The PDK used here is ASAP7 with modified .lib files: the timing, capacitance and power values were changed, while the .lef, .gds and wire RC files are unchanged. All results below are for the modified .lib, and differ from what the original PDK gives.

## config.mk

```make
export PLATFORM = asap7
export DESIGN_NAME = alu_seq_core
export DESIGN_NICKNAME = d
export VERILOG_FILES = /design/src/rtl/alu_seq_core_pkg.sv /design/src/rtl/alu_seq_core_divider.sv /design/src/rtl/alu_seq_core.sv
export SDC_FILE = /design/constraint.sdc
export NUM_CORES = 1
export LEC_CHECK = 0
export BUFFER_PORTS_ARGS = -buffer_cell BUFx2_ASAP7_75t_R
export CAP_MARGIN = 5
export CORE_MARGIN = 1
export CORE_UTILIZATION = 40
export CORNER = TC
export DETAILED_ROUTE_END_ITERATION = 8
export GPL_TIMING_DRIVEN = 0
export MAX_ROUTING_LAYER = M5
export SETUP_SLACK_MARGIN = 15.0
export SYNTH_ARGS = -nofsm -noshare
export SYNTH_HDL_FRONTEND = slang
export SYNTH_SLANG_ARGS = --single-unit
export TC_NLDM_LIB_FILES = /design/modified/asap7sc7p5t_AO_RVT_TT_nldm_211120.lib /design/modified/asap7sc7p5t_INVBUF_RVT_TT_nldm_220122.lib /design/modified/asap7sc7p5t_OA_RVT_TT_nldm_211120.lib /design/modified/asap7sc7p5t_SIMPLE_RVT_TT_nldm_211120.lib /design/modified/asap7sc7p5t_SEQ_RVT_TT_nldm_220123.lib
```

## constraint.sdc

```tcl
# times in ps, capacitances in fF
create_clock -name CLK -period 720 [get_ports CLK]
set_clock_uncertainty 5 [all_clocks]
set_input_delay 72 -clock CLK [delete_from_list [all_inputs] [get_ports CLK]]
set_output_delay 72 -clock CLK [all_outputs]
set_load 2 [all_outputs]
```

## src/rtl/alu_seq_core_pkg.sv

```systemverilog
// Shared types for the sequential ALU core: opcodes, flag bundle and FSM states.
package alu_seq_core_pkg;

   localparam int unsigned ALU_DATA_WIDTH = 8;

   typedef enum logic [3:0] {
      OP_ADD    = 4'h0,
      OP_SUB    = 4'h1,
      OP_MUL    = 4'h2,
      OP_DIV    = 4'h3,
      OP_AND    = 4'h4,
      OP_OR     = 4'h5,
      OP_NAND   = 4'h6,
      OP_NOR    = 4'h7,
      OP_XOR    = 4'h8,
      OP_XNOR   = 4'h9,
      OP_CMP_EQ = 4'hA,
      OP_CMP_GT = 4'hB,
      OP_SHR    = 4'hC,
      OP_SHL    = 4'hD,
      OP_ROR    = 4'hE,
      OP_ROL    = 4'hF
   } alu_op_e;

   typedef struct packed {
      logic cf;
      logic of;
      logic zf;
      logic ef;
   } alu_flags_t;

   typedef enum logic [1:0] {
      ST_IDLE = 2'd0,
      ST_DIV  = 2'd1,
      ST_HOLD = 2'd2
   } alu_seq_state_e;

endpackage

```

## src/rtl/alu_seq_core_divider.sv

```systemverilog
// Iterative restoring divider, one quotient bit per cycle; signed operands are
// divided as magnitudes and the signs applied to the outputs.
module alu_seq_divider
   import alu_seq_core_pkg::*;
#(
   parameter int unsigned W = ALU_DATA_WIDTH
) (
   input  logic         CLK,
   input  logic         RST,
   input  logic         start,
   input  logic         sgn,
   input  logic [W-1:0] dividend,
   input  logic [W-1:0] divisor,
   output logic         dbz,
   output logic         done,
   output logic [W-1:0] quotient,
   output logic [W-1:0] remainder,
   output logic         ovf
);
   localparam int unsigned CW = $clog2(W);

   logic          running;
   logic [CW-1:0] cnt;
   logic [W-1:0]  rem_r, quo_r, dvs_r;
   logic          neg_q, neg_r, ovf_r;
   logic [W:0]    shifted, trial;
   logic [W-1:0]  rem_n, quo_n, q_raw, r_raw;
   logic [W-1:0]  a_abs, b_abs;

   assign dbz = (divisor == '0);
   assign ovf = ovf_r;

   always_comb begin
      a_abs   = (sgn && dividend[W-1]) ? -dividend : dividend;
      b_abs   = (sgn && divisor[W-1]) ? -divisor : divisor;
      shifted = {rem_r, quo_r[W-1]};
      trial   = shifted - {1'b0, dvs_r};
      rem_n   = trial[W] ? shifted[W-1:0] : trial[W-1:0];
      quo_n   = {quo_r[W-2:0], ~trial[W]};
      done    = running && (cnt == '0);
      // On the final step the answer is still combinational; afterwards it is held in the registers.
      q_raw     = done ? quo_n : quo_r;
      r_raw     = done ? rem_n : rem_r;
      quotient  = neg_q ? -q_raw : q_raw;
      remainder = neg_r ? -r_raw : r_raw;
   end

   always_ff @(posedge CLK or negedge RST) begin
      if (!RST) begin
         running <= 1'b0;
         cnt     <= '0;
         rem_r   <= '0;
         quo_r   <= '0;
         dvs_r   <= '0;
         neg_q   <= 1'b0;
         neg_r   <= 1'b0;
         ovf_r   <= 1'b0;
      end else if (start) begin
         running <= 1'b1;
         cnt     <= CW'(W - 1);
         rem_r   <= '0;
         quo_r   <= a_abs;
         dvs_r   <= b_abs;
         neg_q   <= sgn && (dividend[W-1] ^ divisor[W-1]);
         neg_r   <= sgn && dividend[W-1];
         ovf_r   <= sgn && (dividend == {1'b1, {(W-1){1'b0}}}) && (divisor == '1);
      end else if (running) begin
         rem_r <= rem_n;
         quo_r <= quo_n;
         cnt   <= cnt - 1'b1;
         if (cnt == '0)
            running <= 1'b0;
      end
   end

endmodule

```

## src/rtl/alu_seq_core.sv

```systemverilog
// Registered, valid/ready ALU with iterative divide.
// Optional macro ALU_SEQ_SIGNED_EN adds the op_signed input for signed MUL/DIV/CMP_GT/SHR.
module alu_seq_core
   import alu_seq_core_pkg::*;
#(
   parameter int unsigned DATA_WIDTH  = ALU_DATA_WIDTH,
   parameter int unsigned OP_WIDTH    = 4,
   parameter int unsigned SHAMT_WIDTH = $clog2(DATA_WIDTH)
) (
   input  logic                    CLK,
   input  logic                    RST,
   input  logic                    in_valid,
   output logic                    in_ready,
   input  logic [OP_WIDTH-1:0]     op,
   input  logic [DATA_WIDTH-1:0]   a,
   input  logic [DATA_WIDTH-1:0]   b,
`ifdef ALU_SEQ_SIGNED_EN
   input  logic                    op_signed,
`endif
   output logic                    out_valid,
   input  logic                    out_ready,
   output logic [2*DATA_WIDTH-1:0] result,
   output logic                    cf,
   output logic                    of,
   output logic                    zf,
   output logic                    ef,
   output logic                    busy
);
   localparam int unsigned W = DATA_WIDTH;

   alu_seq_state_e   state, state_nxt;
   logic             out_valid_r, div_ef_r;
   logic [2*W-1:0]   result_r;
   alu_flags_t       flags_r;
   logic             sgn, accept, div_op;
   logic             load_alu, load_div, div_start;
   logic             div_dbz, div_done, div_ovf;
   logic [W-1:0]     div_quo, div_rem;

`ifdef ALU_SEQ_SIGNED_EN
   assign sgn = op_signed;
`else
   assign sgn = 1'b0;
`endif

   logic [SHAMT_WIDTH-1:0] shamt;
   logic [W:0]             sum, diff, shl_ext, shr_ext;
   logic [W-1:0]           rot_r, rot_l;
   logic [2*W-1:0]         prod, alu_res;
   logic                   a_eq_b, a_gt_b, fa, fb, known, is_cmp;
   alu_flags_t             alu_flags, div_flags;

   always_comb begin
      shamt   = b[SHAMT_WIDTH-1:0];
      fa      = sgn & a[W-1];
      fb      = sgn & b[W-1];
      sum     = {1'b0, a} + {1'b0, b};
      diff    = {1'b0, a} - {1'b0, b};
      shl_ext = {1'b0, a} << shamt;
      // Extra low bit catches the last bit shifted out; the fill bits give arithmetic shift.
      shr_ext = (W+1)'({{W{fa}}, a, 1'b0} >> shamt);
      rot_r   = W'({a, a} >> shamt);
      rot_l   = W'(({a, a} << shamt) >> W);
      prod    = {{W{fa}}, a} * {{W{fb}}, b};
      a_eq_b  = (a == b);
      a_gt_b  = sgn ? ($signed(a) > $signed(b)) : (a > b);
      alu_res   = '0;
      alu_flags = '0;
      known     = 1'b1;
      is_cmp    = 1'b0;
      case (op)
         OP_ADD: begin
            alu_res[W-1:0] = sum[W-1:0];
            alu_flags.cf   = sum[W];
            alu_flags.of   = (a[W-1] == b[W-1]) && (sum[W-1] != a[W-1]);
         end
         OP_SUB: begin
            alu_res[W-1:0] = diff[W-1:0];
            alu_flags.cf   = diff[W];
            alu_flags.of   = (a[W-1] != b[W-1]) && (diff[W-1] != a[W-1]);
         end
         OP_MUL: begin
            alu_res      = prod;
            alu_flags.of = sgn ? (prod[2*W-1:W] != {W{prod[W-1]}}) : (prod[2*W-1:W] != '0);
         end
         OP_DIV: begin
            alu_res      = '1;
            alu_flags.cf = 1'b1;
         end
         OP_AND:  alu_res[W-1:0] = a & b;
         OP_OR:   alu_res[W-1:0] = a | b;
         OP_NAND: alu_res[W-1:0] = ~(a & b);
         OP_NOR:  alu_res[W-1:0] = ~(a | b);
         OP_XOR:  alu_res[W-1:0] = a ^ b;
         OP_XNOR: alu_res[W-1:0] = ~(a ^ b);
         OP_CMP_EQ: begin
            alu_res[0] = a_eq_b;
            is_cmp     = 1'b1;
         end
         OP_CMP_GT: begin
            alu_res[0] = a_gt_b;
            is_cmp     = 1'b1;
         end
         OP_SHR: begin
            alu_res[W-1:0] = shr_ext[W:1];
            alu_flags.cf   = shr_ext[0];
         end
         OP_SHL: begin
            alu_res[W-1:0] = shl_ext[W-1:0];
            alu_flags.cf   = shl_ext[W];
            alu_flags.of   = shl_ext[W-1] != a[W-1];
         end
         OP_ROR: begin
            alu_res[W-1:0] = rot_r;
            alu_flags.cf   = (shamt != '0) && rot_r[W-1];
         end
         OP_ROL: begin
            alu_res[W-1:0] = rot_l;
            alu_flags.cf   = (shamt != '0) && rot_l[0];
         end
         default: known = 1'b0;
      endcase
      if (known) begin
         alu_flags.zf = !is_cmp && (alu_res == '0);
         alu_flags.ef = a_eq_b;
      end
   end

   alu_seq_divider #(.W(W)) u_div (
      .CLK       (CLK),
      .RST       (RST),
      .start     (div_start),
      .sgn       (sgn),
      .dividend  (a),
      .divisor   (b),
      .dbz       (div_dbz),
      .done      (div_done),
      .quotient  (div_quo),
      .remainder (div_rem),
      .ovf       (div_ovf)
   );

   always_comb begin
      div_flags    = '0;
      div_flags.of = div_ovf;
      div_flags.zf = (div_quo == '0);
      div_flags.ef = div_ef_r;
   end

   assign in_ready = (state == ST_IDLE) && (!out_valid_r || out_ready);
   assign accept   = in_valid && in_ready;
   assign div_op   = (op == OP_DIV);

   always_comb begin
      state_nxt = state;
      load_alu  = 1'b0;
      load_div  = 1'b0;
      div_start = 1'b0;
      case (state)
         ST_IDLE: begin
            if (accept) begin
               if (div_op && !div_dbz) begin
                  div_start = 1'b1;
                  state_nxt = ST_DIV;
               end else begin
                  load_alu = 1'b1;
               end
            end
         end
         ST_DIV: begin
            if (div_done) begin
               if (!out_valid_r || out_ready) begin
                  load_div  = 1'b1;
                  state_nxt = ST_IDLE;
               end else begin
                  state_nxt = ST_HOLD;
               end
            end
         end
         ST_HOLD: begin
            if (out_ready) begin
               load_div  = 1'b1;
               state_nxt = ST_IDLE;
            end
         end
         default: state_nxt = ST_IDLE;
      endcase
   end

   always_ff @(posedge CLK or negedge RST) begin
      if (!RST)
         state <= ST_IDLE;
      else
         state <= state_nxt;
   end

   always_ff @(posedge CLK or negedge RST) begin
      if (!RST) begin
         out_valid_r <= 1'b0;
         result_r    <= '0;
         flags_r     <= '0;
         div_ef_r    <= 1'b0;
      end else begin
         if (div_start)
            div_ef_r <= a_eq_b;
         if (load_alu) begin
            result_r <= alu_res;
            flags_r  <= alu_flags;
         end else if (load_div) begin
            result_r <= {div_rem, div_quo};
            flags_r  <= div_flags;
         end
         if (load_alu || load_div)
            out_valid_r <= 1'b1;
         else if (out_ready)
            out_valid_r <= 1'b0;
      end
   end

   assign out_valid = out_valid_r;
   assign result    = result_r;
   assign cf        = flags_r.cf;
   assign of        = flags_r.of;
   assign zf        = flags_r.zf;
   assign ef        = flags_r.ef;
   assign busy      = (state == ST_DIV);

endmodule

```

## asap7_excerpts/config.mk

```make
# Some lines of asap7/config.mk
# A value set with ?= is a default, which the design's own settings replace.
export DONT_USE_CELLS          = *x1p*_ASAP7* *xp*_ASAP7*
export DONT_USE_CELLS          += SDF* ICG*
export IO_PLACER_H             ?= M4
export IO_PLACER_V             ?= M5
export MIN_ROUTING_LAYER       ?= M2
export MIN_CLK_ROUTING_LAYER   ?= M4
export MAX_ROUTING_LAYER       ?= M7
```

## asap7_excerpts/tech.lef

```lef
# Some lines of asap7/lef/asap7_tech_1x_201209.lef
LAYER M2
  TYPE ROUTING ;
  DIRECTION HORIZONTAL ;
  WIDTH 0.018 ;
  PITCH 0.045 0.036 ;
END M2
LAYER M3
  TYPE ROUTING ;
  DIRECTION VERTICAL ;
  PITCH 0.036 ;
  WIDTH 0.018 ;
END M3
LAYER M4
  TYPE ROUTING ;
  DIRECTION HORIZONTAL ;
  PITCH 0.048 ;
  WIDTH 0.024 ;
END M4
LAYER M5
  TYPE ROUTING ;
  DIRECTION VERTICAL ;
  PITCH 0.048 ;
  WIDTH 0.024 ;
END M5
LAYER M6
  TYPE ROUTING ;
  DIRECTION HORIZONTAL ;
  PITCH 0.064 ;
  WIDTH 0.032 ;
END M6
LAYER M7
  TYPE ROUTING ;
  DIRECTION VERTICAL ;
  PITCH 0.064 ;
  WIDTH 0.032 ;
  TYPE ROUTING ;
  DIRECTION VERTICAL ;
END M7
# Some lines of asap7/lef/asap7sc7p5t_28_R_1x_220121a.lef
SITE asap7sc7p5t
  CLASS CORE ;
  SIZE 0.054 BY 0.270 ;
END asap7sc7p5t
```

## asap7_excerpts/setRC.tcl

```tcl
# Some lines of asap7/setRC.tcl
# Resistance in kohm and capacitance in fF, per um of wire. Final timing uses extracted values instead.
set_layer_rc -layer M2 -resistance 4.62311E-02 -capacitance 1.84542E-01
set_layer_rc -layer M3 -resistance 3.63251E-02 -capacitance 1.53955E-01
set_layer_rc -layer M4 -resistance 2.03083E-02 -capacitance 1.89434E-01
set_layer_rc -layer M5 -resistance 1.93005E-02 -capacitance 1.71593E-01
set_layer_rc -layer M6 -resistance 1.18619E-02 -capacitance 1.76146E-01
set_layer_rc -layer M7 -resistance 1.25311E-02 -capacitance 1.47030E-01
set_wire_rc -signal -resistance 3.23151E-02 -capacitance 1.73323E-01
set_wire_rc -clock -resistance 5.13971E-02 -capacitance 1.44549E-01
```

## asap7_excerpts/modified/cells.lib

```liberty
/* Modified .lib (not the original ASAP7 values) */
/* Excerpt of the modified library that the flow read. It holds, for a selection of cell families,
   the type with the most instances after synthesis. It also covers part of the worst setup path
   after layout. Delay tables are given for some arcs of that path, cut to the rows and columns near
   its slews and loads. Of an arc's conditions, only those that set its delay on the path are kept.
   Further tables are examples, with their first few index points only. Units and nominal
   conditions, the same in each file, are given once. Other cells, attributes and tables are
   omitted. */
/* /design/modified/asap7sc7p5t_AO_RVT_TT_nldm_211120.lib (modified) */
library (asap7sc7p5t_AO_RVT_TT_nldm_211120) {
  delay_model : table_lookup;
  capacitive_load_unit (1,ff);
  leakage_power_unit : "1pW";
  time_unit : "1ps";
  voltage_unit : "1V";
  nom_voltage : 0.7;
  lu_table_template (delay_template_7x7_x1) {
    variable_1 : input_net_transition;
    variable_2 : total_output_net_capacitance;
  }
  cell (AO21x1_ASAP7_75t_R) {
    area : 0.08748;
    leakage_power () {
      value : 75.2265;
    }
    pin (Y) {
      direction : output;
      function : "(A1 * A2) + (B)";
    }
    pin (A1) {
      direction : input;
      capacitance : 0.594947;
    }
    pin (A2) {
      direction : input;
      capacitance : 0.609921;
    }
    pin (B) {
      direction : input;
      capacitance : 0.610689;
    }
  }
  cell (AO221x2_ASAP7_75t_R) {
    area : 0.16038;
    pin (Y) {
      direction : output;
      function : "(A1 * A2) + (B1 * B2) + (C)";
      timing () {
        related_pin : "B1";
        timing_sense : positive_unate;
        timing_type : combinational;
        when : "(A1 * !A2 * B2 * !C)";
        cell_rise (delay_template_7x7_x1) {
          index_1 ("20, 40");
          index_2 ("1.44, 2.88, 5.76");
          values ( \
            "30.142, 34.0363, 40.4894", \
            "35.896, 39.7859, 46.395" \
          );
        }
      }
    }
    pin (A1) {
      direction : input;
      capacitance : 0.504344;
    }
    pin (A2) {
      direction : input;
      capacitance : 0.467733;
    }
    pin (B1) {
      direction : input;
      capacitance : 0.553788;
    }
    pin (B2) {
      direction : input;
      capacitance : 0.518646;
    }
    pin (C) {
      direction : input;
      capacitance : 0.514973;
    }
  }
}
/* /design/modified/asap7sc7p5t_INVBUF_RVT_TT_nldm_220122.lib (modified) */
library (asap7sc7p5t_INVBUF_RVT_TT_nldm_211120) {
  lu_table_template (delay_template_7x7_x1) {
    variable_1 : input_net_transition;
    variable_2 : total_output_net_capacitance;
  }
  cell (BUFx2_ASAP7_75t_R) {
    area : 0.0729;
    leakage_power () {
      value : 96.8625;
    }
    pin (Y) {
      direction : output;
      function : "A";
      timing () {
        related_pin : "A";
        timing_sense : positive_unate;
        timing_type : combinational;
        cell_rise (delay_template_7x7_x1) {
          index_1 ("5, 10, 20, 40, 80");
          index_2 ("1.44, 2.88, 5.76, 11.52, 23.04");
          values ( \
            "16.6249, 19.8799, 25.7453, 36.9744, 59.1437", \
            "18.3701, 21.5566, 27.5295, 38.6917, 60.8367", \
            "21.5415, 24.7495, 30.589, 41.7487, 63.9394", \
            "26.8002, 30.1088, 36.0092, 47.2166, 69.3503", \
            "33.9262, 37.3334, 43.2766, 54.5442, 76.7302" \
          );
        }
      }
    }
    pin (A) {
      direction : input;
      capacitance : 0.544965;
    }
  }
  cell (INVx1_ASAP7_75t_R) {
    area : 0.04374;
    leakage_power () {
      value : 26.091;
    }
    pin (Y) {
      direction : output;
      function : "!A";
      timing () {
        related_pin : "A";
        timing_sense : negative_unate;
        timing_type : combinational;
        cell_fall (delay_template_7x7_x1) {
          index_1 ("20, 40, 80");
          index_2 ("0.72, 1.44, 2.88");
          values ( \
            "9.90398, 13.1068, 18.0337", \
            "13.0036, 17.4661, 24.0915", \
            "17.0104, 23.2435, 32.5327" \
          );
        }
      }
    }
    pin (A) {
      direction : input;
      capacitance : 0.694319;
    }
  }
}
/* /design/modified/asap7sc7p5t_OA_RVT_TT_nldm_211120.lib (modified) */
library (asap7sc7p5t_OA_RVT_TT_nldm_211120) {
  lu_table_template (delay_template_7x7_x1) {
    variable_1 : input_net_transition;
    variable_2 : total_output_net_capacitance;
  }
  power_lut_template (power_template_7x7_x1) {
    variable_1 : input_transition_time;
    variable_2 : total_output_net_capacitance;
  }
  cell (OA211x2_ASAP7_75t_R) {
    area : 0.11664;
    leakage_power () {
      value : 125.172;
    }
    pin (Y) {
      direction : output;
      function : "(A1 * B * C) + (A2 * B * C)";
      internal_power () {
        related_pin : "C";
        when : "(!A1 * A2 * B)";
        rise_power (power_template_7x7_x1) {
          index_1 ("5, 10, 20");
          index_2 ("1.44, 2.88");
          values ( \
            "0.118593, 0.122489", \
            "0.117351, 0.121334", \
            "0.116466, 0.120144" \
          );
        }
      }
    }
    pin (A1) {
      direction : input;
      capacitance : 0.473449;
    }
    pin (A2) {
      direction : input;
      capacitance : 0.501401;
    }
    pin (B) {
      direction : input;
      capacitance : 0.381998;
    }
    pin (C) {
      direction : input;
      capacitance : 0.39232;
    }
  }
  cell (OA221x2_ASAP7_75t_R) {
    area : 0.23328;
    pin (Y) {
      direction : output;
      function : "(A1 * B1 * C) + (A1 * B2 * C) + (A2 * B1 * C) + (A2 * B2 * C)";
      timing () {
        related_pin : "C";
        timing_sense : positive_unate;
        timing_type : combinational;
        when : "(A1 * !A2 * B1 * !B2)";
        cell_fall (delay_template_7x7_x1) {
          index_1 ("10, 20, 40");
          index_2 ("1.44, 2.88, 5.76, 11.52");
          values ( \
            "24.8624, 28.3079, 33.8789, 43.5063", \
            "28.2133, 31.647, 37.2192, 46.8295", \
            "34.8351, 38.2791, 43.8706, 53.5141" \
          );
        }
      }
    }
    pin (A1) {
      direction : input;
      capacitance : 0.840072;
    }
    pin (A2) {
      direction : input;
      capacitance : 0.900264;
    }
    pin (B1) {
      direction : input;
      capacitance : 0.822166;
    }
    pin (B2) {
      direction : input;
      capacitance : 0.885178;
    }
    pin (C) {
      direction : input;
      capacitance : 0.87118;
    }
  }
}
/* /design/modified/asap7sc7p5t_SIMPLE_RVT_TT_nldm_211120.lib (modified) */
library (asap7sc7p5t_SIMPLE_RVT_TT_nldm_211120) {
  lu_table_template (delay_template_7x7_x1) {
    variable_1 : input_net_transition;
    variable_2 : total_output_net_capacitance;
  }
  power_lut_template (power_template_7x7_x1) {
    variable_1 : input_transition_time;
    variable_2 : total_output_net_capacitance;
  }
  cell (AND2x2_ASAP7_75t_R) {
    area : 0.08748;
    leakage_power () {
      value : 119.829;
    }
    pin (Y) {
      direction : output;
      function : "(A * B)";
      timing () {
        related_pin : "B";
        timing_sense : positive_unate;
        timing_type : combinational;
        cell_rise (delay_template_7x7_x1) {
          index_1 ("40, 80");
          index_2 ("1.44, 2.88");
          values ( \
            "20.4299, 22.9963", \
            "25.1477, 27.742" \
          );
        }
      }
    }
    pin (A) {
      direction : input;
      capacitance : 0.531659;
    }
    pin (B) {
      direction : input;
      capacitance : 0.578954;
    }
  }
  cell (FAx1_ASAP7_75t_R) {
    area : 0.20412;
    leakage_power () {
      value : 140.045;
    }
    pin (CON) {
      direction : output;
      function : "(!A * !B) + (!A * !CI) + (!B * !CI)";
      internal_power () {
        related_pin : "CI";
        when : "(!A * B)";
        rise_power (power_template_7x7_x1) {
          index_1 ("5, 10, 20");
          index_2 ("0.72, 1.44, 2.88");
          values ( \
            "0.214872, 0.215707, 0.216497", \
            "0.213352, 0.214087, 0.215059", \
            "0.208714, 0.210942, 0.21232" \
          );
        }
      }
    }
    pin (SN) {
      direction : output;
      function : "(A * B * !CI) + (A * !B * CI) + (!A * B * CI) + (!A * !B * !CI)";
      timing () {
        related_pin : "B";
        timing_sense : non_unate;
        timing_type : combinational;
        cell_fall (delay_template_7x7_x1) {
          index_1 ("20, 40");
          index_2 ("0.72, 1.44");
          values ( \
            "33.7441, 45.1851", \
            "38.8376, 50.1128" \
          );
        }
      }
    }
    pin (A) {
      direction : input;
      capacitance : 2.06446;
    }
    pin (B) {
      direction : input;
      capacitance : 2.25628;
    }
    pin (CI) {
      direction : input;
      capacitance : 1.68874;
    }
  }
  cell (NAND2x1_ASAP7_75t_R) {
    area : 0.08748;
    leakage_power () {
      value : 48.3548;
    }
    pin (Y) {
      direction : output;
      function : "(!A) + (!B)";
    }
    pin (A) {
      direction : input;
      capacitance : 1.36645;
    }
    pin (B) {
      direction : input;
      capacitance : 1.36666;
    }
  }
  cell (NAND3x1_ASAP7_75t_R) {
    area : 0.16038;
    pin (Y) {
      direction : output;
      function : "(!A) + (!B) + (!C)";
      timing () {
        related_pin : "B";
        timing_sense : negative_unate;
        timing_type : combinational;
        cell_rise (delay_template_7x7_x1) {
          index_1 ("5, 10, 20");
          index_2 ("0.72, 1.44");
          values ( \
            "14.7881, 18.3797", \
            "16.7426, 20.3912", \
            "21.0494, 24.7164" \
          );
        }
      }
    }
    pin (A) {
      direction : input;
      capacitance : 1.78514;
    }
    pin (B) {
      direction : input;
      capacitance : 1.73926;
    }
    pin (C) {
      direction : input;
      capacitance : 1.66704;
    }
  }
  cell (NOR2x1_ASAP7_75t_R) {
    area : 0.08748;
    leakage_power () {
      value : 67.2915;
    }
    pin (Y) {
      direction : output;
      function : "(!A * !B)";
      timing () {
        related_pin : "A";
        timing_sense : negative_unate;
        timing_type : combinational;
        cell_rise (delay_template_7x7_x1) {
          index_1 ("5, 10, 20");
          index_2 ("0.72, 1.44, 2.88");
          values ( \
            "7.78677, 10.1407, 14.778", \
            "9.04829, 11.4208, 16.0822", \
            "11.0512, 13.6912, 18.3776" \
          );
        }
      }
    }
    pin (A) {
      direction : input;
      capacitance : 1.06144;
    }
    pin (B) {
      direction : input;
      capacitance : 1.07821;
    }
  }
  cell (OR3x1_ASAP7_75t_R) {
    area : 0.08748;
    leakage_power () {
      value : 79.0292;
    }
    pin (Y) {
      direction : output;
      function : "(A) + (B) + (C)";
      timing () {
        related_pin : "B";
        timing_sense : positive_unate;
        timing_type : combinational;
        cell_fall (delay_template_7x7_x1) {
          index_1 ("10, 20, 40");
          index_2 ("0.72, 1.44");
          values ( \
            "30.5705, 34.4071", \
            "33.1337, 36.9719", \
            "37.9276, 41.8126" \
          );
        }
      }
    }
    pin (A) {
      direction : input;
      capacitance : 0.597424;
    }
    pin (B) {
      direction : input;
      capacitance : 0.558593;
    }
    pin (C) {
      direction : input;
      capacitance : 0.558881;
    }
  }
  cell (TIEHIx1_ASAP7_75t_R) {
    area : 0.04374;
    leakage_power () {
      value : 0.613783;
    }
    pin (H) {
      direction : output;
      function : "1";
    }
  }
  cell (XNOR2x2_ASAP7_75t_R) {
    area : 0.16038;
    leakage_power () {
      value : 137.191;
    }
    pin (Y) {
      direction : output;
      function : "(A * B) + (!A * !B)";
      timing () {
        related_pin : "A";
        timing_sense : positive_unate;
        timing_type : combinational;
        when : "B";
        cell_rise (delay_template_7x7_x1) {
          index_1 ("5, 10, 20");
          index_2 ("1.44, 2.88, 5.76");
          values ( \
            "20.78, 24.287, 30.3094", \
            "21.8756, 25.3821, 31.4058", \
            "24.009, 27.5038, 33.5051" \
          );
        }
      }
    }
    pin (A) {
      direction : input;
      capacitance : 1.40062;
    }
    pin (B) {
      direction : input;
      capacitance : 1.3541;
    }
  }
}
/* /design/modified/asap7sc7p5t_SEQ_RVT_TT_nldm_220123.lib (modified) */
library (asap7sc7p5t_SEQ_RVT_TT_nldm_220123) {
  lu_table_template (delay_template_7x7) {
    variable_1 : input_net_transition;
    variable_2 : total_output_net_capacitance;
  }
  power_lut_template (passive_power_template_7x1) {
    variable_1 : input_transition_time;
  }
  cell (DFFASRHQNx1_ASAP7_75t_R) {
    area : 0.37908;
    leakage_power () {
      value : 227.958;
    }
    pin (QN) {
      direction : output;
      function : "IQN";
      timing () {
        related_pin : "CLK";
        timing_sense : non_unate;
        timing_type : rising_edge;
        cell_rise (delay_template_7x7) {
          index_1 ("5, 10");
          index_2 ("0.72, 1.44, 2.88");
          values ( \
            "58.466, 64.3788, 74.1018", \
            "60.4322, 66.343, 76.0727" \
          );
        }
      }
    }
    pin (CLK) {
      direction : input;
      capacitance : 0.444383;
      internal_power () {
        when : "(!D * !RESETN * !SETN * !QN)";
        rise_power (passive_power_template_7x1) {
          index_1 ("5, 10, 20");
          values ( \
            "0.221622, 0.21921, 0.215159" \
          );
        }
      }
    }
    pin (D) {
      direction : input;
      capacitance : 0.539212;
    }
    pin (RESETN) {
      direction : input;
      capacitance : 0.710198;
    }
    pin (SETN) {
      direction : input;
      capacitance : 1.03627;
    }
    ff (IQN,IQNN) {
      clear : "!SETN";
      clocked_on : "CLK";
      next_state : "!D";
      preset : "!RESETN";
    }
  }
}
```

The following results are with the modified .lib, not the original.
# [Word-level counts from Yosys, hierarchy flattened]
# Index checks and enable logic that the tools add are counted.
[totals] reg_bits=52 output_inout_bits=23 inputBits=24 elab_cells=124
[op_classes] muxes=40 shift=4 n_reduce_logical=27 n_addsub=4 n_eq_ne=27 order_cmp=1 n_mul=1 bitwise_logic=7
[ops] cell="7-bit case mux with 14 select lines" count=1
[ops] cell="8-bit two-way mux" count=7
[ops] cell="4-bit equality test (second input constant)" count=8
[ops] cell="16-bit two-way mux" count=2
[ops] cell="8-bit inverter" count=3
[ops] cell="4-bit by 3-bit equality test with 1-bit output (second input constant)" count=4
[ops] cell="16-bit zero test" count=1
[ops] cell="8-bit zero test" count=2
[ops] cell="8-bit by 8-bit multiplier with 16-bit output" count=1
[ops] cell="1-bit case mux with 16 select lines" count=1
[ops] cell="8-bit case mux with 2 select lines" count=1
[ops] cell="16-bit by 3-bit left shift with 16-bit output" count=1
[ops] cell="16-bit by 3-bit >> shifter with 8-bit output" count=1
[ops] cell="1-bit two-way mux" count=15
[ops] cell="2-bit two-way mux" count=5
[ops] cell="8-bit by 8-bit adder with 9-bit output" count=1
[ops] cell="1-bit logical AND" count=9
[ops] cell="8-bit by 3-bit left shift with 9-bit output" count=1
[ops] cell="9-bit by 3-bit >> shifter with 9-bit output" count=1
[ops] cell="8-bit by 8-bit subtractor with 9-bit output" count=1
[ops] cell="9-bit by 8-bit subtractor with 9-bit output" count=1
[ops] cell="8-bit AND" count=1
[ops] cell="4-bit by 2-bit equality test with 1-bit output (second input constant)" count=2
[ops] cell="8-bit equality test" count=1
[ops] cell="other kinds (28)" count=40

# [Longest topological paths before layout]
[logic_depth] depth_word=8 depth_mapped=23 depth_no_buf=20

# [Hierarchy]
# A second synthesis with hierarchy kept.
[hier_totals] hier_cells=1127 area_unflattened_um2=133.946
[modules_own_cells] mod="alu_seq_core" cells_per_inst=796 area_per_inst_um2=90.790 instances=1
[modules_own_cells] mod="alu_seq_divider" cells_per_inst=331 area_per_inst_um2=43.157 instances=1

# [Least setup slack after synthesis]
# Ideal clock, no wire load.
[synth_path] kind="input to register" from="input port b[2]" to="register flags_r (netlist bit of)" setup_time_ps=22.3 n_path_buf=4 required_ps=692.7 slack_ps=-37.1 path_stages=19 arrival_ps=729.9 cell_sequence="BUFx2 -> BUFx2 -> BUFx2 -> BUFx2 -> NAND2x1 -> FAx1 -> FAx1 -> INVx1 -> FAx1 -> INVx1 -> FAx1 -> OA22x2 -> OA221x2 -> OR5x1 -> AND5x1 -> OR3x1 -> OA211x2 -> NAND3x1 -> AO221x2"
[synth_between] elab_chain_len=7
[synth_lines] element="start, declared" line_no="alu_seq_core.sv:16" source="input logic [DATA_WIDTH-1:0] b,"
[synth_lines] element="parallel branches: the longest is 7 deep, another holds 8-bit by 8-bit multiplier with 16-bit output"
[synth_lines] element="end signal, assigned" line_no="alu_seq_core.sv:208" source="flags_r <= alu_flags;"
[synth_lines] element="end signal, assigned" line_no="alu_seq_core.sv:211" source="flags_r <= div_flags;"
[synth_lines] element="end, declared" line_no="alu_seq_core.sv:34" source="alu_flags_t flags_r;"
# Several ways; the timed one is not identified.
# A chain may end at the register's enable or synchronous reset.

# [Worst setup path in the final report]
[layout_path] from="input port a[2]" to="register flags_r (netlist bit of)"
[layout_between] elab_chain_len=5
[layout_lines] element="start, declared" line_no="alu_seq_core.sv:15" source="input logic [DATA_WIDTH-1:0] a,"
[layout_lines] element="parallel branches: the longest is 3 deep, another holds 8-bit by 8-bit multiplier with 16-bit output"
[layout_lines] element="1-bit case mux with 4 select lines (*)" line_no="alu_seq_core.sv:71" source="case (op)"
[layout_lines] element="4-bit two-way mux (*)" line_no="alu_seq_core.sv:206" source="if (load_alu) begin"
# Mark *: on every way between the ends.

# [The excerpt's cells in the synthesized netlist]
[synth_cells_by_type] lib_cell="INVx1" count=119 area_um2=5.205
[synth_cells_by_type] lib_cell="NAND2x1" count=83 area_um2=7.261
[synth_cells_by_type] lib_cell="BUFx2" count=70 area_um2=5.103
[synth_cells_by_type] lib_cell="AND2x2" count=69 area_um2=6.036
[synth_cells_by_type] lib_cell="AO21x1" count=68 area_um2=5.949
[synth_cells_by_type] lib_cell="OA211x2" count=66 area_um2=7.698
[synth_cells_by_type] lib_cell="DFFASRHQNx1" count=52 area_um2=19.712
[synth_cells_by_type] lib_cell="FAx1" count=49 area_um2=10.002
[synth_cells_by_type] lib_cell="OR3x1" count=44 area_um2=3.849
[synth_cells_by_type] lib_cell="XNOR2x2" count=42 area_um2=6.736
[synth_cells_by_type] lib_cell="NOR2x1" count=32 area_um2=2.799
[synth_cells_by_type] lib_cell="OA221x2" count=4 area_um2=0.933
[synth_cells_by_type] lib_cell="NAND3x1" count=3 area_um2=0.481
[synth_cells_by_type] lib_cell="AO221x2" count=1 area_um2=0.160
[synth_cells_by_type] lib_cell="TIEHIx1" count=1 area_um2=0.044
[synth_cells_by_type] lib_cell="other types (38)" count=309 area_um2=37.412
[synth_cells_by_type] lib_cell="total" count=1012 area_um2=119.381

# [Cell delays on the worst setup path of the routed design]
# Loads are pin plus wire capacitance. Wire resistance can move a delay away from a plain table lookup.
[layout_launch] kind="input to register" port_arrival_ps=72.0
[layout_arcs] lib_cell="BUFx2" pins="A -> Y" edges="rise -> rise" wire_delay_in_ps=0.0 in_slew_ps=0.1 fanout=2 output_load_fF=1.28 cell_delay_ps=14.5 t_out_ps=86.6
[layout_arcs] lib_cell="BUFx2" pins="A -> Y" edges="rise -> rise" wire_delay_in_ps=0.0 in_slew_ps=9.6 fanout=10 output_load_fF=10.43 cell_delay_ps=35.7 t_out_ps=122.3
[layout_arcs] lib_cell="BUFx2" pins="A -> Y" edges="rise -> rise" wire_delay_in_ps=0.8 in_slew_ps=50.5 fanout=10 output_load_fF=12.87 cell_delay_ps=50.3 t_out_ps=173.4
[layout_arcs] lib_cell="AND2x2" pins="B -> Y" edges="rise -> rise" wire_delay_in_ps=2.6 in_slew_ps=62.6 fanout=1 output_load_fF=1.77 cell_delay_ps=23.6 t_out_ps=199.7
[layout_arcs] lib_cell="FAx1" pins="CI -> SN" edges="rise -> fall" wire_delay_in_ps=0.1 in_slew_ps=10.2 fanout=1 output_load_fF=0.79 cell_delay_ps=32.2 t_out_ps=232.0
[layout_arcs] lib_cell="INVx1" pins="A -> Y" edges="fall -> rise" wire_delay_in_ps=0.1 in_slew_ps=23.4 fanout=1 output_load_fF=2.43 cell_delay_ps=19.9 t_out_ps=252.0
[layout_arcs] lib_cell="FAx1" pins="B -> SN" edges="rise -> fall" wire_delay_in_ps=0.3 in_slew_ps=26.4 fanout=1 output_load_fF=0.72 cell_delay_ps=35.4 t_out_ps=287.6
[layout_arcs] lib_cell="INVx1" pins="A -> Y" edges="fall -> rise" wire_delay_in_ps=0.1 in_slew_ps=21.8 fanout=1 output_load_fF=2.12 cell_delay_ps=18.2 t_out_ps=305.8
[layout_arcs] lib_cell="FAx1" pins="A -> CON" edges="rise -> fall" wire_delay_in_ps=0.1 in_slew_ps=23.4 fanout=5 output_load_fF=4.14 cell_delay_ps=32.1 t_out_ps=338.1
[layout_arcs] lib_cell="FAx1" pins="CON -> SN" edges="fall -> rise" wire_delay_in_ps=0.0 in_slew_ps=55.2 fanout=1 output_load_fF=0.73 cell_delay_ps=20.1 t_out_ps=358.1
[layout_arcs] lib_cell="INVx1" pins="A -> Y" edges="rise -> fall" wire_delay_in_ps=0.1 in_slew_ps=31.1 fanout=1 output_load_fF=1.73 cell_delay_ps=16.7 t_out_ps=374.9
[layout_arcs] lib_cell="FAx1" pins="CI -> CON" edges="fall -> rise" wire_delay_in_ps=0.1 in_slew_ps=18.9 fanout=6 output_load_fF=4.05 cell_delay_ps=40.2 t_out_ps=415.2
[layout_arcs] lib_cell="FAx1" pins="CON -> SN" edges="rise -> fall" wire_delay_in_ps=0.0 in_slew_ps=73.1 fanout=1 output_load_fF=0.71 cell_delay_ps=18.6 t_out_ps=433.8
[layout_arcs] lib_cell="BUFx3" pins="A -> Y" edges="fall -> fall" wire_delay_in_ps=0.1 in_slew_ps=22.9 fanout=5 output_load_fF=5.61 cell_delay_ps=27.7 t_out_ps=461.6
[layout_arcs] lib_cell="OA22x2" pins="A2 -> Y" edges="fall -> fall" wire_delay_in_ps=0.3 in_slew_ps=17.3 fanout=1 output_load_fF=0.94 cell_delay_ps=25.4 t_out_ps=487.3
[layout_arcs] lib_cell="OA221x2" pins="C -> Y" edges="fall -> fall" wire_delay_in_ps=0.1 in_slew_ps=10.3 fanout=5 output_load_fF=3.75 cell_delay_ps=29.7 t_out_ps=517.1
[layout_arcs] lib_cell="OR5x1" pins="E -> Y" edges="fall -> fall" wire_delay_in_ps=1.0 in_slew_ps=21.9 fanout=1 output_load_fF=1.23 cell_delay_ps=55.5 t_out_ps=573.5
[layout_arcs] lib_cell="AND5x2" pins="A -> Y" edges="fall -> fall" wire_delay_in_ps=0.1 in_slew_ps=22.7 fanout=5 output_load_fF=5.44 cell_delay_ps=23.2 t_out_ps=596.8
[layout_arcs] lib_cell="OR3x1" pins="B -> Y" edges="fall -> fall" wire_delay_in_ps=0.9 in_slew_ps=18.2 fanout=2 output_load_fF=1.05 cell_delay_ps=34.4 t_out_ps=632.1
[layout_arcs] lib_cell="OA211x2" pins="C -> Y" edges="fall -> fall" wire_delay_in_ps=0.0 in_slew_ps=16.2 fanout=1 output_load_fF=1.85 cell_delay_ps=39.4 t_out_ps=671.5
[layout_arcs] lib_cell="NAND3x1" pins="B -> Y" edges="fall -> rise" wire_delay_in_ps=0.2 in_slew_ps=15.9 fanout=1 output_load_fF=0.75 cell_delay_ps=19.4 t_out_ps=691.1
[layout_arcs] lib_cell="AO221x2" pins="B1 -> Y" edges="rise -> rise" wire_delay_in_ps=0.1 in_slew_ps=23.9 fanout=1 output_load_fF=0.57 cell_delay_ps=28.9 t_out_ps=720.1
[layout_path_end] arrival_ps=720.2 required_ps=755.7 slack_ps=35.5

The following results are with the modified .lib, not the original.
==> summary.txt <==
Synthesis
  – Sequential-to-total area share from yosys stat: 16.5%
  – Post-Syn Area: 119 µm²
  – Top cells by area, synth: DFFASRHQNx1, FAx1, OA211x2
  – Post-synthesis cell count: 1012
  – Adder-Cell Fraction of Synth Area: 9.70%
  – Largest family of logic cells by synthesized area: compound AO/OA/AOI/OAI gates
  – Largest area contributor in the netlist: DFFASRHQNx1
  – XOR/XNOR Fraction of Synth Area: 7.41%
  – Synthesized flop and latch total: 52
  – Syn Area/Cell: 0.118 µm²
  – Post-synth top area share: 16.5%
  – Post-synth ARST share: 100%
  – Synth cell types: 53
  – YS warnings: 1
  – Prevailing post-synth register cell: DFFASRHQNx1
  – Simple-gate portion of the synthesized area: 26.7%
  – Compound-Gate Fraction of Synth Area: 29.6%

Die
  – Die Y: 19.3 µm
  – Starting Density: 40.7%
  – Core Area: 293 µm²
  – Row cnt: 63
  – I/O Pins: 47
  – Die W: 19.3 µm
  – Die footprint: 372 µm²

Layout
  – Commonest non-fill, non-tap cells in the layout: INVx1, BUFx2, NAND2x1
  – Commonest non-fill, non-tap cell in the layout: INVx1
  – Nets: 1195
  – Share of layout cells above drive strength 1: 38.4%
  – Antenna Cells: 0
  – P&R area growth vs syn: 9.93%
  – Final cell count without fillers: 1249

Worst setup path
  – Data arrival, critical path: 720 ps
  – Buffers and inverters on the worst path: 7
  – Setup CP Type: input port to flip-flop
  – Slowest-stage cell, CP: FAx1
  – Crit path max fanout: 10
  – Startpoint Class: input port
  – Worst Path Required: 756 ps
  – Largest stage delay, worst path: 59 ps
  – Crit. End Element: flip-flop
  – CP dominant cell by count: FAx1
  – CP delay by family, top: buffers and inverters
  – Critical path, cell by cell: BUFx2, BUFx2, BUFx2, AND2x2, FAx1, INVx1, FAx1, INVx1, FAx1, INVx1, FAx1, BUFx3, OA22x2, OA221x2, OR5x1, AND5x2, OR3x1, OA211x2, NAND3x1, AO221x2

GRT
  – First-pass GRT wire length: 5120 µm
  – Gr ovfl total: 0
  – Largest net degree at the start of global routing: 53
  – Vias in the first global route: 8808
  – Gr usage total: 14.7%

Clocking
  – Num CTS Buffers: 5
  – H-tree depth: 2
  – CTS Sinks: 52
  – Root buffer cell: BUFx4
  – Clock buffer depth: 2
  – Clock latency on the worst-skew pair: 58 ps
  – CTS clk-pin slew, worst paths: 28 ps
  – CTS tree: built

Placement
  – Placed Cells: 1230
  – Placer Congestion: 0.747
  – I/O Buffers: 41
  – Post-DP HPWL: 2780 µm

Detailed routing
  – ANT nets after route: 0
  – Vias: 10071
  – WL/cell: 2.77 µm
  – Pre-antenna DRT Iters: 4
  – M2 WL: 1290 µm
  – M4 WL post-DR: 332 µm
  – Iter 0 DRT Violations: 337
  – Vias per cell: 8.06
  – WL M3: 1740 µm
  – Routed WL: 3460 µm
  – # DRC: 0

Run status
  – Outcome: completed

STA
  – Worst slew pin tran: 220 ps
  – Setup-failing EPs final: 0
  – Final Hold Fails: 0
  – Peak Freq: 1.46 GHz
  – RSZ-0062 raised after global routing: yes
  – Final min period: 684 ps
  – Max-slew violation count: 0
  – Hold WS: 28.8 ps
  – Slew HR: 31.3%
  – Final cycle utilization of the critical path: 95.1%
  – Final TNS setup: 0 ps

Power and ir drop
  – Leakage Power: 0.0676 µW
  – Combinational fraction of design power: 72.6%
  – Power density cells: 5770 nW/µm²
  – Clock power frac: 6.2%
  – Sequential Power Share: 21.2%
  – Int Power: 367 µW
  – Peak VDD IR: 2.82 mV
  – Sw Pwr: 390 µW
  – Sw Ratio: 51.5%

Run
  – Max-cap violations: 0

Worst hold path
  – Hold Crit Class: input port to flip-flop
routing by layer:
metal	up-vias	GRT usage [%]	share of wire, %
M7	-	-	0
M6	0	-	0
M5	0	2.21	2.8
M4	68	1.73	9.6
M3	693	23.5	50
M2	5721	27.0	37
M1	3589	-	-
flip-flops by register name (all words and copies together), names as in the netlist:
signal,count
u_div.rem_r,8
u_div.dvs_r,8
out_valid,1
u_div.cnt,3
u_div.quo_r,8
of,1
ef,1
zf,1
u_div.running,1
div_ef_r,1
result,16
state,2
cf,1
power groups by stage:
stage | sequential, µW | combinational [µW] | clock, µW
after CTS | 161 | 545 | 47.8
after global placement | 162 | 535 | 0
after floorplan | 158 | 460 | 0
after detailed placement | 163 | 538 | 0
final | 161 | 550 | 47.0
after global routing | 164 | 577 | 50.1
synth_stat cells, types with 12 or more instances:
cell	n
INVx1	119
NAND2x1	83
BUFx2	70
AND2x2	69
AO21x1	68
OA211x2	66
DFFASRHQNx1	52
FAx1	49
OR3x1	44
XNOR2x2	42
AND3x1	37
NOR2x1	32
OA21x2	29
OR2x2	27
OAI21x1	26
AOI21x1	22
AO221x1	20
AND4x1	18
AOI211x1	13
OR4x1	13
MAJx2	12
path summary, 6_finish.rpt:
| kind | slack [ps] | startpoint | endpoint | depth (start not counted) |
|---|---|---|---|---|
| hold reg to reg | 56 | result[15] | result[15] | 1 |
| setup reg to reg | 170 | u_div.rem_r[0] | result[9] | 18 |
| min in group asynchronous | 42 | RST | u_div.rem_r[3] | 1 |
| max in group asynchronous | 624 | RST | u_div.quo_r[6] | 1 |
| hold / removal | 29 | out_ready | state[1] | 3 |
| setup / recovery | 36 | a[2] | of | 20 |
final cells by class:
type | count | area (µm²)
flip-flops and latches | 52 | 19.7
tie cells | 52 | 2.27
plain buffers | 83 | 7.22
multi-input cells | 754 | 87.9
fillers | 1665 | 162
repair buffers | 52 | 4.01
inverters | 122 | 5.39
clock buffers | 8 | 1.08
well taps | 126 | 3.67
stage by stage:
step	setup WS, ps	total power, µW	area, µm²	utilization, %
final	35.5	757	131	44.8
after floorplan	17.9	618	122	-
after global routing	12.9	791	131	44.8
after detailed placement	-57.3	701	129	44.1
after global placement	-52.0	698	129	44.1
after CTS	20.2	754	131	44.6
kinds of logic after synthesis:
group / after synthesis
simple gates: 348
fa+ha+maj: 61
xor+xnor: 55
flops: 52
compound gates: 290
other cells: 1
buf+inv: 205
worst reg2reg max path, stage by stage (launching register included):
cell and delay [ps]:
DFFASRHQNx1 91, FAx1 30, INVx1 18, FAx1 21, INVx1 19, FAx1 20
INVx1 19, FAx1 20, INVx1 19, FAx1 20, INVx1 19, FAx1 32
MAJx2 28, XNOR2x2 43, BUFx2 42, AO21x1 29, OA21x2 23, OA211x2 30
AO21x1 21
repair_timing:
action | in CTS | in global routing
hold buffers | 0 | 0
setup endpoints to repair | 2 | 3
pin swaps | 2 | 6
gates resized for setup | 0 | 3
setup buffers | 4 | 7
No activity file was read; power rests on OpenSTA's default activity.
